===== src/rtl/cmd_burst_exec.sv =====
// Command burst executor: queues chunk commands in a small FIFO and plays each one
// out as BEAT_BYTES-wide bus beats. Define CMD_BURST_STATS_EN to add completion counters.
module cmd_burst_exec #(
    parameter int ADDRW      = 32,
    parameter int BYTE_CNTw  = 16,
    parameter int BEAT_BYTES = 4,
    parameter int FIFO_DEPTH = 4
) (
    input  logic                  clk,
    input  logic                  rst,
    input  logic                  req,
    input  logic                  wr,
    input  logic [BYTE_CNTw-1:0]  byte_cnt,
    input  logic [ADDRW-1:0]      start_addr,
    output logic                  req_ack,
    output logic                  done,
    output logic                  bus_valid,
    input  logic                  bus_ready,
    output logic [ADDRW-1:0]      bus_addr,
    output logic                  bus_wr,
    output logic [BEAT_BYTES-1:0] bus_be,
    output logic                  bus_last,
    output logic                  busy
`ifdef CMD_BURST_STATS_EN
    ,
    output logic [31:0]           stat_cmds,
    output logic [31:0]           stat_bytes
`endif
);

    localparam int AW = $clog2(FIFO_DEPTH);

    localparam logic [1:0] ST_IDLE  = 2'd0;
    localparam logic [1:0] ST_BURST = 2'd1;
    localparam logic [1:0] ST_DONE  = 2'd2;

    localparam logic [BYTE_CNTw-1:0] BEAT_CNT  = BYTE_CNTw'(BEAT_BYTES);
    localparam logic [ADDRW-1:0]     BEAT_STEP = ADDRW'(BEAT_BYTES);
    localparam logic [ADDRW-1:0]     ALIGN_MASK = ~ADDRW'(BEAT_BYTES - 1);

    logic                 mem_wr   [FIFO_DEPTH];
    logic [BYTE_CNTw-1:0] mem_cnt  [FIFO_DEPTH];
    logic [ADDRW-1:0]     mem_addr [FIFO_DEPTH];

    logic [AW:0]          wr_ptr;
    logic [AW:0]          rd_ptr;
    logic [1:0]           state;
    logic [ADDRW-1:0]     addr_r;
    logic [BYTE_CNTw-1:0] rem_r;
    logic                 wr_r;

    logic full;
    logic empty;
    logic push;
    logic pop;
    logic beat_last;
    logic handshake;

    // Pointers carry a wrap bit so full and empty are distinguishable without a counter.
    assign full  = (wr_ptr[AW] != rd_ptr[AW]) && (wr_ptr[AW-1:0] == rd_ptr[AW-1:0]);
    assign empty = (wr_ptr == rd_ptr);

    assign req_ack   = req & ~full & ~rst;
    assign push      = req_ack & (byte_cnt != '0);
    assign pop       = (state == ST_IDLE) & ~empty;
    assign beat_last = (rem_r <= BEAT_CNT);
    assign handshake = bus_valid & bus_ready;

    assign bus_valid = (state == ST_BURST);
    assign bus_addr  = bus_valid ? addr_r : '0;
    assign bus_wr    = bus_valid & wr_r;
    assign bus_last  = bus_valid & beat_last;
    assign done      = (state == ST_DONE);
    assign busy      = ~empty | (state != ST_IDLE);

    always_comb begin
        bus_be = '0;
        if (bus_valid) begin
            if (beat_last) begin
                for (int i = 0; i < BEAT_BYTES; i++) begin
                    bus_be[i] = (BYTE_CNTw'(i) < rem_r);
                end
            end else begin
                bus_be = '1;
            end
        end
    end

    always_ff @(posedge clk) begin
        if (push) begin
            mem_wr[wr_ptr[AW-1:0]]   <= wr;
            mem_cnt[wr_ptr[AW-1:0]]  <= byte_cnt;
            mem_addr[wr_ptr[AW-1:0]] <= start_addr;
        end
    end

    always_ff @(posedge clk) begin
        if (rst) begin
            wr_ptr <= '0;
            rd_ptr <= '0;
        end else begin
            if (push) wr_ptr <= wr_ptr + (AW+1)'(1);
            if (pop)  rd_ptr <= rd_ptr + (AW+1)'(1);
        end
    end

    always_ff @(posedge clk) begin
        if (rst) begin
            state  <= ST_IDLE;
            addr_r <= '0;
            rem_r  <= '0;
            wr_r   <= 1'b0;
        end else begin
            case (state)
                ST_IDLE: begin
                    if (pop) begin
                        addr_r <= mem_addr[rd_ptr[AW-1:0]] & ALIGN_MASK;
                        rem_r  <= mem_cnt[rd_ptr[AW-1:0]];
                        wr_r   <= mem_wr[rd_ptr[AW-1:0]];
                        state  <= ST_BURST;
                    end
                end
                ST_BURST: begin
                    if (handshake) begin
                        addr_r <= addr_r + BEAT_STEP;
                        rem_r  <= rem_r - (beat_last ? rem_r : BEAT_CNT);
                        if (beat_last) state <= ST_DONE;
                    end
                end
                ST_DONE:  state <= ST_IDLE;
                default:  state <= ST_IDLE;
            endcase
        end
    end

`ifdef CMD_BURST_STATS_EN
    logic [BYTE_CNTw-1:0] cnt_r;

    // The original chunk length is kept alongside rem_r so it can be credited on done.
    always_ff @(posedge clk) begin
        if (rst) begin
            cnt_r      <= '0;
            stat_cmds  <= '0;
            stat_bytes <= '0;
        end else begin
            if (pop) cnt_r <= mem_cnt[rd_ptr[AW-1:0]];
            if (state == ST_DONE) begin
                stat_cmds  <= stat_cmds + 32'd1;
                stat_bytes <= stat_bytes + 32'(cnt_r);
            end
        end
    end
`endif

endmodule


===== config.mk =====
export PLATFORM = ihp-sg13g2
export DESIGN_NAME = cmd_burst_exec
export DESIGN_NICKNAME = d
export VERILOG_FILES = /design/src/rtl/cmd_burst_exec.sv
export SDC_FILE = /design/constraint.sdc
export NUM_CORES = 1
export LEC_CHECK = 0
export BUFFER_PORTS_ARGS = -buffer_cell sg13g2_buf_4
export CORE_UTILIZATION = 65
export CTS_CLUSTER_DIAMETER = 50
export DETAILED_ROUTE_END_ITERATION = 8
export MAX_ROUTING_LAYER = Metal4
export PLACE_DENSITY = 0.88
export RECOVER_POWER = 25
export SETUP_SLACK_MARGIN = 0.02
export SLEW_MARGIN = 10
export SYNTH_ARGS = -nofsm -noshare
export SYNTH_HDL_FRONTEND = slang
export SYNTH_SLANG_ARGS = --single-unit

===== constraint.sdc =====
create_clock -name clk -period 1.9 [get_ports clk]
set_input_delay 0.285 -clock clk [delete_from_list [all_inputs] [get_ports clk]]
set_output_delay 0.285 -clock clk [all_outputs]
set_load 0.05 [all_outputs]

==> key figures, run 1 <==
Timing
  – Final hold slack: 0.185 ns
  – Period utilisation layout: 93.9%
  – Max-fanout violation count: 0
  – Min Tclk post-route: 1.78 ns
  – Slew @ Worst Pin: 0.443 ns
  – Max_slew headroom: 82.3%
  – FMAX: 560 MHz
  – Setup Skew: 0.00649 ns
  – Max-slew violation total from the final report: 0
  – Unrepaired setup endpoints after global routing: no
  – Total negative slack: 0 ns
  – Number of setup violations in the final report: 0
  – Final hold vios: 0

Global route
  – Initial antenna violation count: 0
  – GRT Util Overall: 16.5%
  – Largest net degree at the start of global routing: 9
  – Vias in the first global route: 9,383
  – Grt total ovfl: 0
  – First-pass GRT wire length: 68.3 mm

Floorplanning
  – Die H: 221 µm
  – Initial Util: 67.1%
  – Core ar.: 33,700 µm²
  – Die footprint: 49,100 µm²
  – I/O pin total: 95
  – Taps Inserted: 0
  – Number of cell rows: 48
  – Die W: 221 µm

Clocking
  – Clk sink count: 245
  – TritonCTS clock tree: built
  – CTS Buf Count: 43
  – CTS Buffer Depth: 3
  – Root Buffer: buf_8
  – H-Tree Depth: 3
  – Worst skew pair latency: 0.30 ns
  – Worst-path clk slew: 0.02 ns
  – Cts hold-fix bufs: 0
  – Setup repair bufs after CTS: 0

Critical path
  – Reg2Reg Setup Slack: 0.15 ns
  – Crit Path Category: register to output pin
  – FF-to-FF Start: state[0]
  – CP endpoint kind: output pin
  – CP startpoint: rem_r[2]
  – CP arrival: 1.50 ns
  – Worst r2r path cells: 8
  – Worst setup SP type: register
  – Reg-to-reg critical path endpoint: addr_r[12]
  – Worst-path maximum fanout: 7
  – Worst path required time: 1.62 ns

Finish
  – Fillers: 1,163
  – Ant diodes: 0
  – Share of cells above drive strength 1: 13.1%
  – Synthesis-to-layout area growth: 22.2%
  – Final design utilization: 82.0%
  – Post-layout nets: 1,458

Power and ir drop
  – NetSw: 0.00476 W
  – Pleak: 605 nW
  – Switching part of the total: 25.1%
  – Clk pwr share: 27.0%
  – Maximum vdd ir drop: 18.6 mV
  – Internal power: 0.0142 W
  – Power per Cell Area: 687 nW/µm²
  – Combinational Power Share: 23.6%
  – Final Power: 0.0190 W
  – Seq pwr share: 49.4%

Route
  – Avg Vias per Cell: 6.34
  – Metal3 WL post-DR: 17.8 mm
  – Metal4 routed WL: 2.40 mm
  – Drt total wl: 44.1 mm
  – Wl on Metal2: 23.9 mm
  – DR pass1 iterations: 5
  – Initial drt markers: 685
  – Vias: 9,016
  – Drt wl/cell: 31.0 µm
  – DRC: 0
  – Antenna Nets Post-Route: 0

Worst hold path
  – Hold Path Cell Cnt: 2
  – Hold Path End: mem_addr[1][27]
  – Hold Crit Class: primary input to register
  – Hold path start: start_addr[27]

Synth
  – Largest family of logic cells by synthesized area: multiplexers
  – Unique masters post-synth: 38
  – Synth warnings: 1
  – Mux cell area share after synthesis: 23.3%
  – Synth area leader: dfrbpq_1
  – Count leader, synth: dfrbpq_1
  – Post-Syn Instances: 1,021
  – Yosys reg bits: 245
  – Post-synthesis xor/xnor area fraction: 0.514%
  – Post-synthesis compound-gate area fraction: 6.32%
  – Top cells by count, synth: dfrbpq_1 (245), mux2_1 (191), nor2_1 (56), o21ai_1 (55), a21oi_1 (52)
  – Primary FF master, synth: dfrbpq_1
  – Post-synthesis simple-gate area fraction: 10.7%
  – Syn_area_per_cell: 22.1 µm²
  – Cell Area, Synth: 22,600 µm²
  – Post-synthesis sequential area ratio: 53.1%
  – Ranking of synthesized cells by area: dfrbpq_1 (53%), mux2_1 (15%), mux4_1 (7.9%), o21ai_1 (2.2%), a21oi_1 (2.1%)
  – Synth top area share: 53.1%

Run status
  – Status: finished clean

Placed design
  – IO buf count: 90
  – Final HPWL DP: 32.3 mm
  – GPL Wtd Cong: 0.618

Run
  – Max cap viols: 0
-- worst max path at each step --
stage	end	slack [ns]
floorplan	bus_addr[16]	0.39
global placement	mem_addr[1][20]	0.17
detailed placement	mem_addr[1][18]	0.11
CTS	bus_last	0.06
global route	bus_last	0.03
finish	bus_be[0]	0.12
-- layout make-up --
cell class	count	area (µm²)	area share, %
inverter	26	145	0.525
clock buffer	50	2050	7.42
sequential	245	12000	43.4
multi-input combinational	653	9240	33.4
timing repair buffer	189	2320	8.38
tie	247	1790	6.49
clock inverter	12	87.1	0.315
-- sequential cells by signal, indices dropped and copies added, names as in the netlist, named ones only --
register  flops
wr_r          1
rem_r        16
state         2
addr_r       30
rd_ptr        3
mem_cnt      64
wr_ptr        3
mem_addr    120
mem_wr        4
-- power groups by stage --
| stage | Combinational (W) | Clock, W | Sequential, W |
|---|---|---|---|
| global route | 0.00480 | 0.00533 | 0.00948 |
| finish | 0.00448 | 0.00512 | 0.00938 |
| detailed placement | 0.00434 | 0 | 0.00940 |
| CTS | 0.00443 | 0.00512 | 0.00937 |
| floorplan | 0.00341 | 0 | 0.00908 |
| global placement | 0.00422 | 0 | 0.00933 |
-- worst max-delay path: stages (launching register included) --
cell and delay [ns]:
dfrbpq_1 0.22, nor2_1 0.25, nand2_1 0.25, nor3_1 0.21, a21oi_1 0.14, buf_4 0.14
-- cells by family after synthesis --
| family | Yosys count |
|---|---|
| XOR/XNOR | 8 |
| flip-flops | 245 |
| multiplexers | 238 |
| other | 2 |
| AND/OR/NAND/NOR | 263 |
| AO/OA/AOI/OAI | 144 |
| buffers and inverters | 121 |
-- per-stage QoR --
| stage | area [µm²] | worst slack (ns) | std cells |
|---|---|---|---|
| after global placement | 25600 | 0.173 | 1360 |
| after global routing | 27600 | 0.0282 | 1422 |
| after CTS | 27700 | 0.0592 | 1422 |
| after floorplan | 24400 | 0.387 | 1266 |
| final | 27600 | 0.115 | 1422 |
| after detailed placement | 25600 | 0.108 | 1360 |
-- cells in the final DEF (no fill, tap or decap), types with 26 or more instances in the layout --
cell	synthesis	layout
inv_1	25	30
nand2_1	40	40
nor2_1	56	57
buf_8	9	26
mux4_1	47	47
and2_1	40	40
buf_1	44	70
buf_4	9	91
tiehi	1	245
o21ai_1	55	55
dfrbpq_1	245	245
mux2_1	191	191
a21oi_1	52	52
buf_16	7	40
-- routing by layer --
layer / vias up / track usage, % / part of all wire, %
Metal1: 4492 / - / -
Metal2: 4136 / 31.5 / 54
Metal3: 388 / 17.0 / 40
Metal4: 0 / 0.815 / 5.4
Metal5: - / - / 0
-- repair_timing --
item	in CTS	in global routing
gates resized for setup	1	2
endpoints found under the hold margin	0	0
endpoints found under the setup margin	1	5
pin swaps	0	0
Note: power is estimated with default switching activity, not from simulation.
==> run 2: changes to the inputs <==
--- a/config.mk
+++ b/config.mk
@@ -5,12 +5,12 @@
 export SDC_FILE = /design/constraint.sdc
 export NUM_CORES = 1
 export LEC_CHECK = 0
-export BUFFER_PORTS_ARGS = -buffer_cell sg13g2_buf_4
-export CORE_UTILIZATION = 65
+export CORE_UTILIZATION = 67
 export CTS_CLUSTER_DIAMETER = 50
 export DETAILED_ROUTE_END_ITERATION = 8
+export DONT_BUFFER_PORTS = 1
 export MAX_ROUTING_LAYER = Metal4
-export PLACE_DENSITY = 0.88
+export PLACE_DENSITY = 0.87
 export RECOVER_POWER = 25
 export SETUP_SLACK_MARGIN = 0.02
 export SLEW_MARGIN = 10
==> key figures, run 2 (synthesis results as in run 1) <==
Route
  – Initial drt markers: 574 (-16%)
  – Avg Vias per Cell: 6.38 (+0.69%)
  – DRC: 0 (unchanged)
  – DR pass1 iterations: 4 (-1)
  – Antenna Nets Post-Route: 0 (unchanged)
  – Drt total wl: 42.5 mm (-3.5%)
  – Drt wl/cell: 31.0 µm (about the same)
  – Vias: 8,772 (-2.7%)

Finish
  – Synthesis-to-layout area growth: 19.1%
  – Fillers: 1,108 (-4.7%)
  – Final design utilization: 80.9% (-1.1 points)
  – Share of cells above drive strength 1: 8.88% (-4.2 points)
  – Most frequent cells in the layout: dfrbpq_1 (245), tiehi (245), mux2_1 (191), buf_1 (85), nor2_1 (57)
  – Ant diodes: 0 (unchanged)
  – Max FFs per register: 120 (unchanged)
  – Post-layout nets: 1,408 (-3.4%)

Timing
  – Max-fanout violation count: 0 (unchanged)
  – Min Tclk post-route: 1.77 ns (-0.0117 ns)
  – Final worst slack: 0.127 ns (+0.0117 ns)
  – Total negative slack: 0 ns (unchanged)
  – Period utilisation layout: 93.3% (-0.61 points)
  – Unrepaired setup endpoints after global routing: no
  – Max_slew headroom: 78.5% (-3.8 points)
  – Final hold vios: 0 (unchanged)
  – Slew @ Worst Pin: 0.539 ns (+0.0963 ns)
  – Setup Skew: 0.00723 ns (+0.000738 ns)
  – FMAX: 564 MHz (+0.66%)
  – Max-slew violation total from the final report: 0 (unchanged)
  – Number of setup violations in the final report: 0 (unchanged)

Clocking
  – Worst skew pair latency: 0.30 ns (about the same)
  – Worst-path clk slew: 0.03 ns (about the same)
  – CTS Buffer Depth: 3 (unchanged)
  – Clk sink count: 245 (unchanged)
  – Root Buffer: buf_8
  – TritonCTS clock tree: built
  – Cts hold-fix bufs: 0 (unchanged)
  – CTS Buf Count: 44 (+2.3%)
  – H-Tree Depth: 3 (unchanged)

Floorplanning
  – Number of cell rows: 48 (unchanged)
  – Initial Util: 68.0% (+0.88 points)
  – I/O pin total: 95 (unchanged)
  – Core ar.: 33,300 µm² (-1.3%)
  – Taps Inserted: 0 (unchanged)
  – Die footprint: 47,800 µm² (-2.5%)
  – Die W: 219 µm (-1.3%)
  – Die H: 219 µm (-1.3%)

Critical path
  – CP peak stage delay: 0.27 ns (+0.02 ns)
  – Worst setup SP type: register
  – CP cell instances: nor2_1, nand2_2, nor3_1, a21oi_1, buf_1
  – Delay-heaviest family, CP: simple AND/OR/NAND/NOR gates
  – Reg-to-reg critical path endpoint: rem_r[12]
  – CP arrival: 1.49 ns (about the same)
  – Worst-path maximum fanout: 7 (unchanged)
  – CP endpoint kind: output pin
  – CP bufs+invs: 1 (unchanged)
  – Worst path required time: 1.62 ns (about the same)
  – Cell with the largest stage delay on the worst path: nor2_1
  – Stages on worst setup path: 5 (unchanged)
  – Reg2Reg Setup Slack: 0.13 ns (-0.02 ns)
  – Crit Path Category: register to output pin
  – CP startpoint: rem_r[2]
  – Worst r2r path cells: 7 (-1)

Placed design
  – Final HPWL DP: 31.1 mm (-3.5%)
  – Place WS: 0.130 ns (+0.0221 ns)
  – IO buf count: 0 (-100%)
  – GPL Wtd Cong: 0.590 (-4.6%)

Power and ir drop
  – Pleak: 623 nW (+2.9%)
  – Power per Cell Area: 708 nW/µm² (+3.0%)
  – Maximum vdd ir drop: 8.41 mV (-55%)

Global route
  – First-pass GRT wire length: 66.6 mm (-2.5%)
  – Grt total ovfl: 0 (unchanged)
  – Largest net degree at the start of global routing: 45 (+36)
  – Initial antenna violation count: 0 (unchanged)
  – Vias in the first global route: 9,186 (-2.1%)
  – GRT Util Overall: 16.4% (-0.078 points)

Worst hold path
  – Hold Path End: addr_r[5]
  – Hold Path Cell Cnt: 1 (-1)
  – Hold path start: rst
  – Hold Crit Class: primary input to register

Run status
  – Status: finished clean

Run
  – Max cap viols: 0 (unchanged)
==> run 2: cell types whose count changed in the layout (fill, tap and decap cells not counted), moves of 2 or more <==
cell,change
buf_2,+10
inv_1,+2
buf_4,-87
buf_8,+13
buf_1,+15
==> run 2: how the worst max path moves through the flow <==
stage                      endpoint  slack (ns)
finish                    bus_be[0]        0.13
global route              bus_be[0]        0.02
detailed placement  mem_addr[0][10]        0.13
CTS                        bus_last        0.04
global placement    mem_addr[1][17]        0.17
floorplan              bus_addr[16]        0.39
==> run 2: repair_timing <==
| item | 4_1_cts | 5_1_grt |
|---|---|---|
| resized for setup | 0 | 6 |
| setup buffers | 0 | 3 |
| setup endpoints to repair | 0 | 24 |
| hold endpoints to repair | 0 | 0 |
==> run 2: power breakdown <==
part	switching [W]	total, W	internal, W
Clock	0.00169	0.00530	0.00361
Combinational	0.00235	0.00437	0.00202
Sequential	0.000662	0.00938	0.00872
==> run 2: area by class of cell <==
| class | count | area [µm²] | area share [%] |
|---|---|---|---|
| multi-input combinational | 653 | 9250 | 34.4 |
| inverter | 26 | 143 | 0.532 |
| timing repair buffer | 138 | 1510 | 5.61 |
| tie | 247 | 1790 | 6.66 |
| clock inverter | 12 | 81.6 | 0.303 |
| clock buffer | 53 | 2140 | 7.96 |
| sequential | 245 | 12000 | 44.6 |
==> run 2: worst reg2reg max path, stage delays in order, from the launching register on <==
cell and delay (ns):
dfrbpq_1 0.34, buf_1 0.33, buf_1 0.38, buf_1 0.19
mux4_1 0.14, nand2_1 0.08, a21o_1 0.13, o21ai_1 0.04
==> run 2: routing by layer <==
metal / global-route usage [%] / vias up / wire [µm]
Metal1: - / 4388 / -
Metal2: 31.6 / 4129 / 23400
Metal4: 0.221 / 0 / 1500
Metal5: - / - / 0
Metal3: 17.2 / 255 / 17700
==> run 2: per-stage QoR <==
stage	total power, W	std cells	cell area, µm²	hold WS (ns)
after floorplan	0.0125	1266	24400	0.277
after global placement	0.0135	1306	24800	0.298
after detailed placement	0.0137	1306	24800	0.295
after CTS	0.0190	1371	27000	0.0457
after global routing	0.0197	1374	26900	0.0259
final	0.0191	1374	26900	0.0397
==> run 3: changes to the inputs <==
--- a/config.mk
+++ b/config.mk
@@ -5,12 +5,12 @@
 export SDC_FILE = /design/constraint.sdc
 export NUM_CORES = 1
 export LEC_CHECK = 0
-export CORE_UTILIZATION = 67
+export CORE_UTILIZATION = 62
 export CTS_CLUSTER_DIAMETER = 50
 export DETAILED_ROUTE_END_ITERATION = 8
 export DONT_BUFFER_PORTS = 1
 export MAX_ROUTING_LAYER = Metal4
-export PLACE_DENSITY = 0.87
+export PLACE_DENSITY = 0.82
 export RECOVER_POWER = 25
 export SETUP_SLACK_MARGIN = 0.02
 export SLEW_MARGIN = 10
==> constraint.sdc (replaced) <==
create_clock -name clk -period 1.7 [get_ports clk]
set_input_delay 0.255 -clock clk [delete_from_list [all_inputs] [get_ports clk]]
set_output_delay 0.255 -clock clk [all_outputs]
set_load 0.05 [all_outputs]
==> key figures, run 3 (synthesis results as in run 1) <==
Clocking
  – TritonCTS clock tree: built
  – Cts hold-fix bufs: 0 (unchanged)
  – Clk sink count: 245 (unchanged)
  – Worst-path clk slew: 0.02 ns (about the same)
  – H-Tree Depth: 3 (unchanged)
  – CTS Buffer Depth: 3 (unchanged)
  – Root Buffer: buf_8
  – Worst skew pair latency: 0.31 ns (about the same)
  – CTS Buf Count: 46 (+4.5%)

Finish
  – Final design utilization: 76.3% (-4.6 points)
  – Finished Layout Cells: 1,395 (+1.5%)
  – Max FFs per register: 120 (unchanged)
  – Ant diodes: 0 (unchanged)
  – Share of cells above drive strength 1: 11.5% (+2.6 points)
  – Most frequent cells in the layout: tiehi (245), dfrbpq_1 (244), mux2_1 (191), buf_1 (82), o21ai_1 (55)
  – Post-layout nets: 1,431 (+1.6%)
  – Synthesis-to-layout area growth: 21.6%
  – Commonest non-fill, non-tap cell in the layout: tiehi
  – Design area: 27,500 µm² (+2.1%)

Timing
  – FMAX: 630 MHz
  – Number of setup violations in the final report: 0 (unchanged)
  – Slew @ Worst Pin: 0.335 ns (-0.204 ns)
  – Final hold vios: 0 (unchanged)
  – Setup Skew: 0.00539 ns (-0.00184 ns)
  – Max_slew headroom: 86.6% (+8.1 points)
  – Max-fanout violation count: 0 (unchanged)
  – Min Tclk post-route: 1.59 ns
  – Unrepaired setup endpoints after global routing: yes
  – Period utilisation layout: 93.4%
  – Max-slew violation total from the final report: 0 (unchanged)

Placed design
  – GPL Wtd Cong: 0.591 (+0.20%)
  – IO buf count: 0 (unchanged)
  – Placed instance count: 1,319 (+1.0%)
  – Placed instance area: 25,100 µm² (+1.4%)
  – Final HPWL DP: 31.3 mm (+0.40%)

Floorplanning
  – Core ar.: 36,000 µm² (+8.3%)
  – Die H: 226 µm (+3.3%)
  – I/O pin total: 95 (unchanged)
  – Die W: 226 µm (+3.3%)
  – Die footprint: 51,100 µm² (+6.8%)
  – Taps Inserted: 0 (unchanged)
  – Initial Util: 62.8% (-5.2 points)
  – Number of cell rows: 50 (+4.2%)

Route
  – DR pass1 iterations: 5 (+1)
  – Drt total wl: 42.0 mm (-1.2%)
  – DRC: 0 (unchanged)
  – Vias: 8,748 (-0.27%)
  – Drt wl/cell: 30.1 µm (-2.7%)
  – Antenna Nets Post-Route: 0 (unchanged)
  – Initial drt markers: 629 (+9.6%)
  – Avg Vias per Cell: 6.27 (-1.8%)

Critical path
  – Critical path's most frequent cell: nor3_2
  – Crit Path Category: register to output pin
  – Worst-path maximum fanout: 6 (-1)
  – CP arrival: 1.33 ns (-0.16 ns)
  – CP endpoint kind: output pin
  – CP peak stage delay: 0.22 ns (-0.05 ns)
  – Worst setup SP type: register
  – Cell with the largest stage delay on the worst path: dfrbpq_1
  – Worst path required time: 1.44 ns (-0.18 ns)
  – CP cell instances: nor3_2, buf_1, nand3_1, nor3_2, a21oi_1, buf_2

Global route
  – GRT Util Overall: 15.0% (-1.4 points)
  – Vias in the first global route: 9,030 (-1.7%)
  – Grt total ovfl: 0 (unchanged)
  – Largest net degree at the start of global routing: 45 (unchanged)
  – First-pass GRT wire length: 65.1 mm (-2.3%)
  – Initial antenna violation count: 0 (unchanged)

Power and ir drop
  – NetSw: 0.00527 W (+12%)
  – Internal power: 0.0163 W (+13%)
  – Maximum vdd ir drop: 10.7 mV (+27%)
  – Clk pwr share: 28.2% (+0.4 points)
  – Combinational Power Share: 23.3% (+0.4 points)
  – Power per Cell Area: 784 nW/µm² (+11%)
  – Switching part of the total: 24.5% (-0.21 points)
  – Seq pwr share: 48.5% (-0.7 points)
  – Pleak: 756 nW (+21%)

Run status
  – Status: finished clean

Worst hold path
  – Hold Crit Class: primary input to register

Run
  – Max cap viols: 0 (unchanged)
==> run 3: cell types whose count changed in the layout (fill, tap and decap cells not counted), moves of 2 or more <==
cell,previous run,this run
buf_1,85,82
buf_16,41,43
buf_2,22,26
buf_4,4,10
buf_8,39,53
inv_1,32,29
inv_4,2,4
nand2b_1,8,6
nand2b_2,0,2
nor2_1,57,53
nor2_2,0,4
==> run 3: final cells by class <==
type / instances / area [µm²]
fillers: 1379 / 8530
multi-input cells: 653 / 9290
clock buffers: 55 / 2210
inverters: 26 / 142
clock inverters: 10 / 81.6
repair buffers: 159 / 1970
tie cells: 247 / 1790
flip-flops and latches: 245 / 12000
==> run 3: repair_timing <==
| item | 4_1_cts | 5_1_grt |
|---|---|---|
| setup endpoints to repair | 35 | 58 |
| pin swaps | 1 | 3 |
| gates resized for setup | 9 | 14 |
| cloned | 0 | 0 |
| setup buffers | 4 | 7 |
==> run 3: routing by layer <==
layer	vias to the layer above	GRT usage [%]	wire length, µm
Metal1	4435	-	-
Metal2	4031	28.3	22800
Metal3	282	16.3	17700
Metal4	0	0.189	1570
Metal5	-	-	0
==> run 3: per-stage QoR <==
stage | hold WS (ns) | TNS [ns] | power (W) | worst slack (ns)
after CTS | 0.0244 | 0 | 0.0215 | 0.0277
after global placement | 0.284 | 0 | 0.0151 | 0.0440
after floorplan | 0.277 | 0 | 0.0140 | 0.217
after detailed placement | 0.290 | 0 | 0.0153 | 0.00652
after global routing | 0.00465 | -0.00152 | 0.0223 | -0.00152
final | 0.0106 | 0 | 0.0215 | 0.112
==> run 3: power groups by stage <==
stage / clock network [W] / registers, W / logic, W
6_report: 0.00608 / 0.0104 / 0.00502
5_1_grt: 0.00634 / 0.0106 / 0.00542
4_1_cts: 0.00611 / 0.0104 / 0.00491
3_5_place_dp: 0 / 0.0105 / 0.00481
3_3_place_gp: 0 / 0.0104 / 0.00469
2_1_floorplan: 0 / 0.0101 / 0.00381
==> run 3: final timing paths <==
kind         startpoint         endpoint  slack [ns]  cells after the start
max            rem_r[8]        bus_be[0]        0.11                      6
min                 rst        addr_r[2]        0.01                      1
max reg2reg   wr_ptr[0]  mem_addr[3][16]        0.13                      6
min reg2reg        wr_r             wr_r        0.29                      2
==> run 3: worst max-delay path: cells and delay by family (launching register included) <==
family | cells | cell delay (ns)
simple gates | 3 | 0.41
buf+inv | 2 | 0.29
flops | 1 | 0.22
compound gates | 1 | 0.11
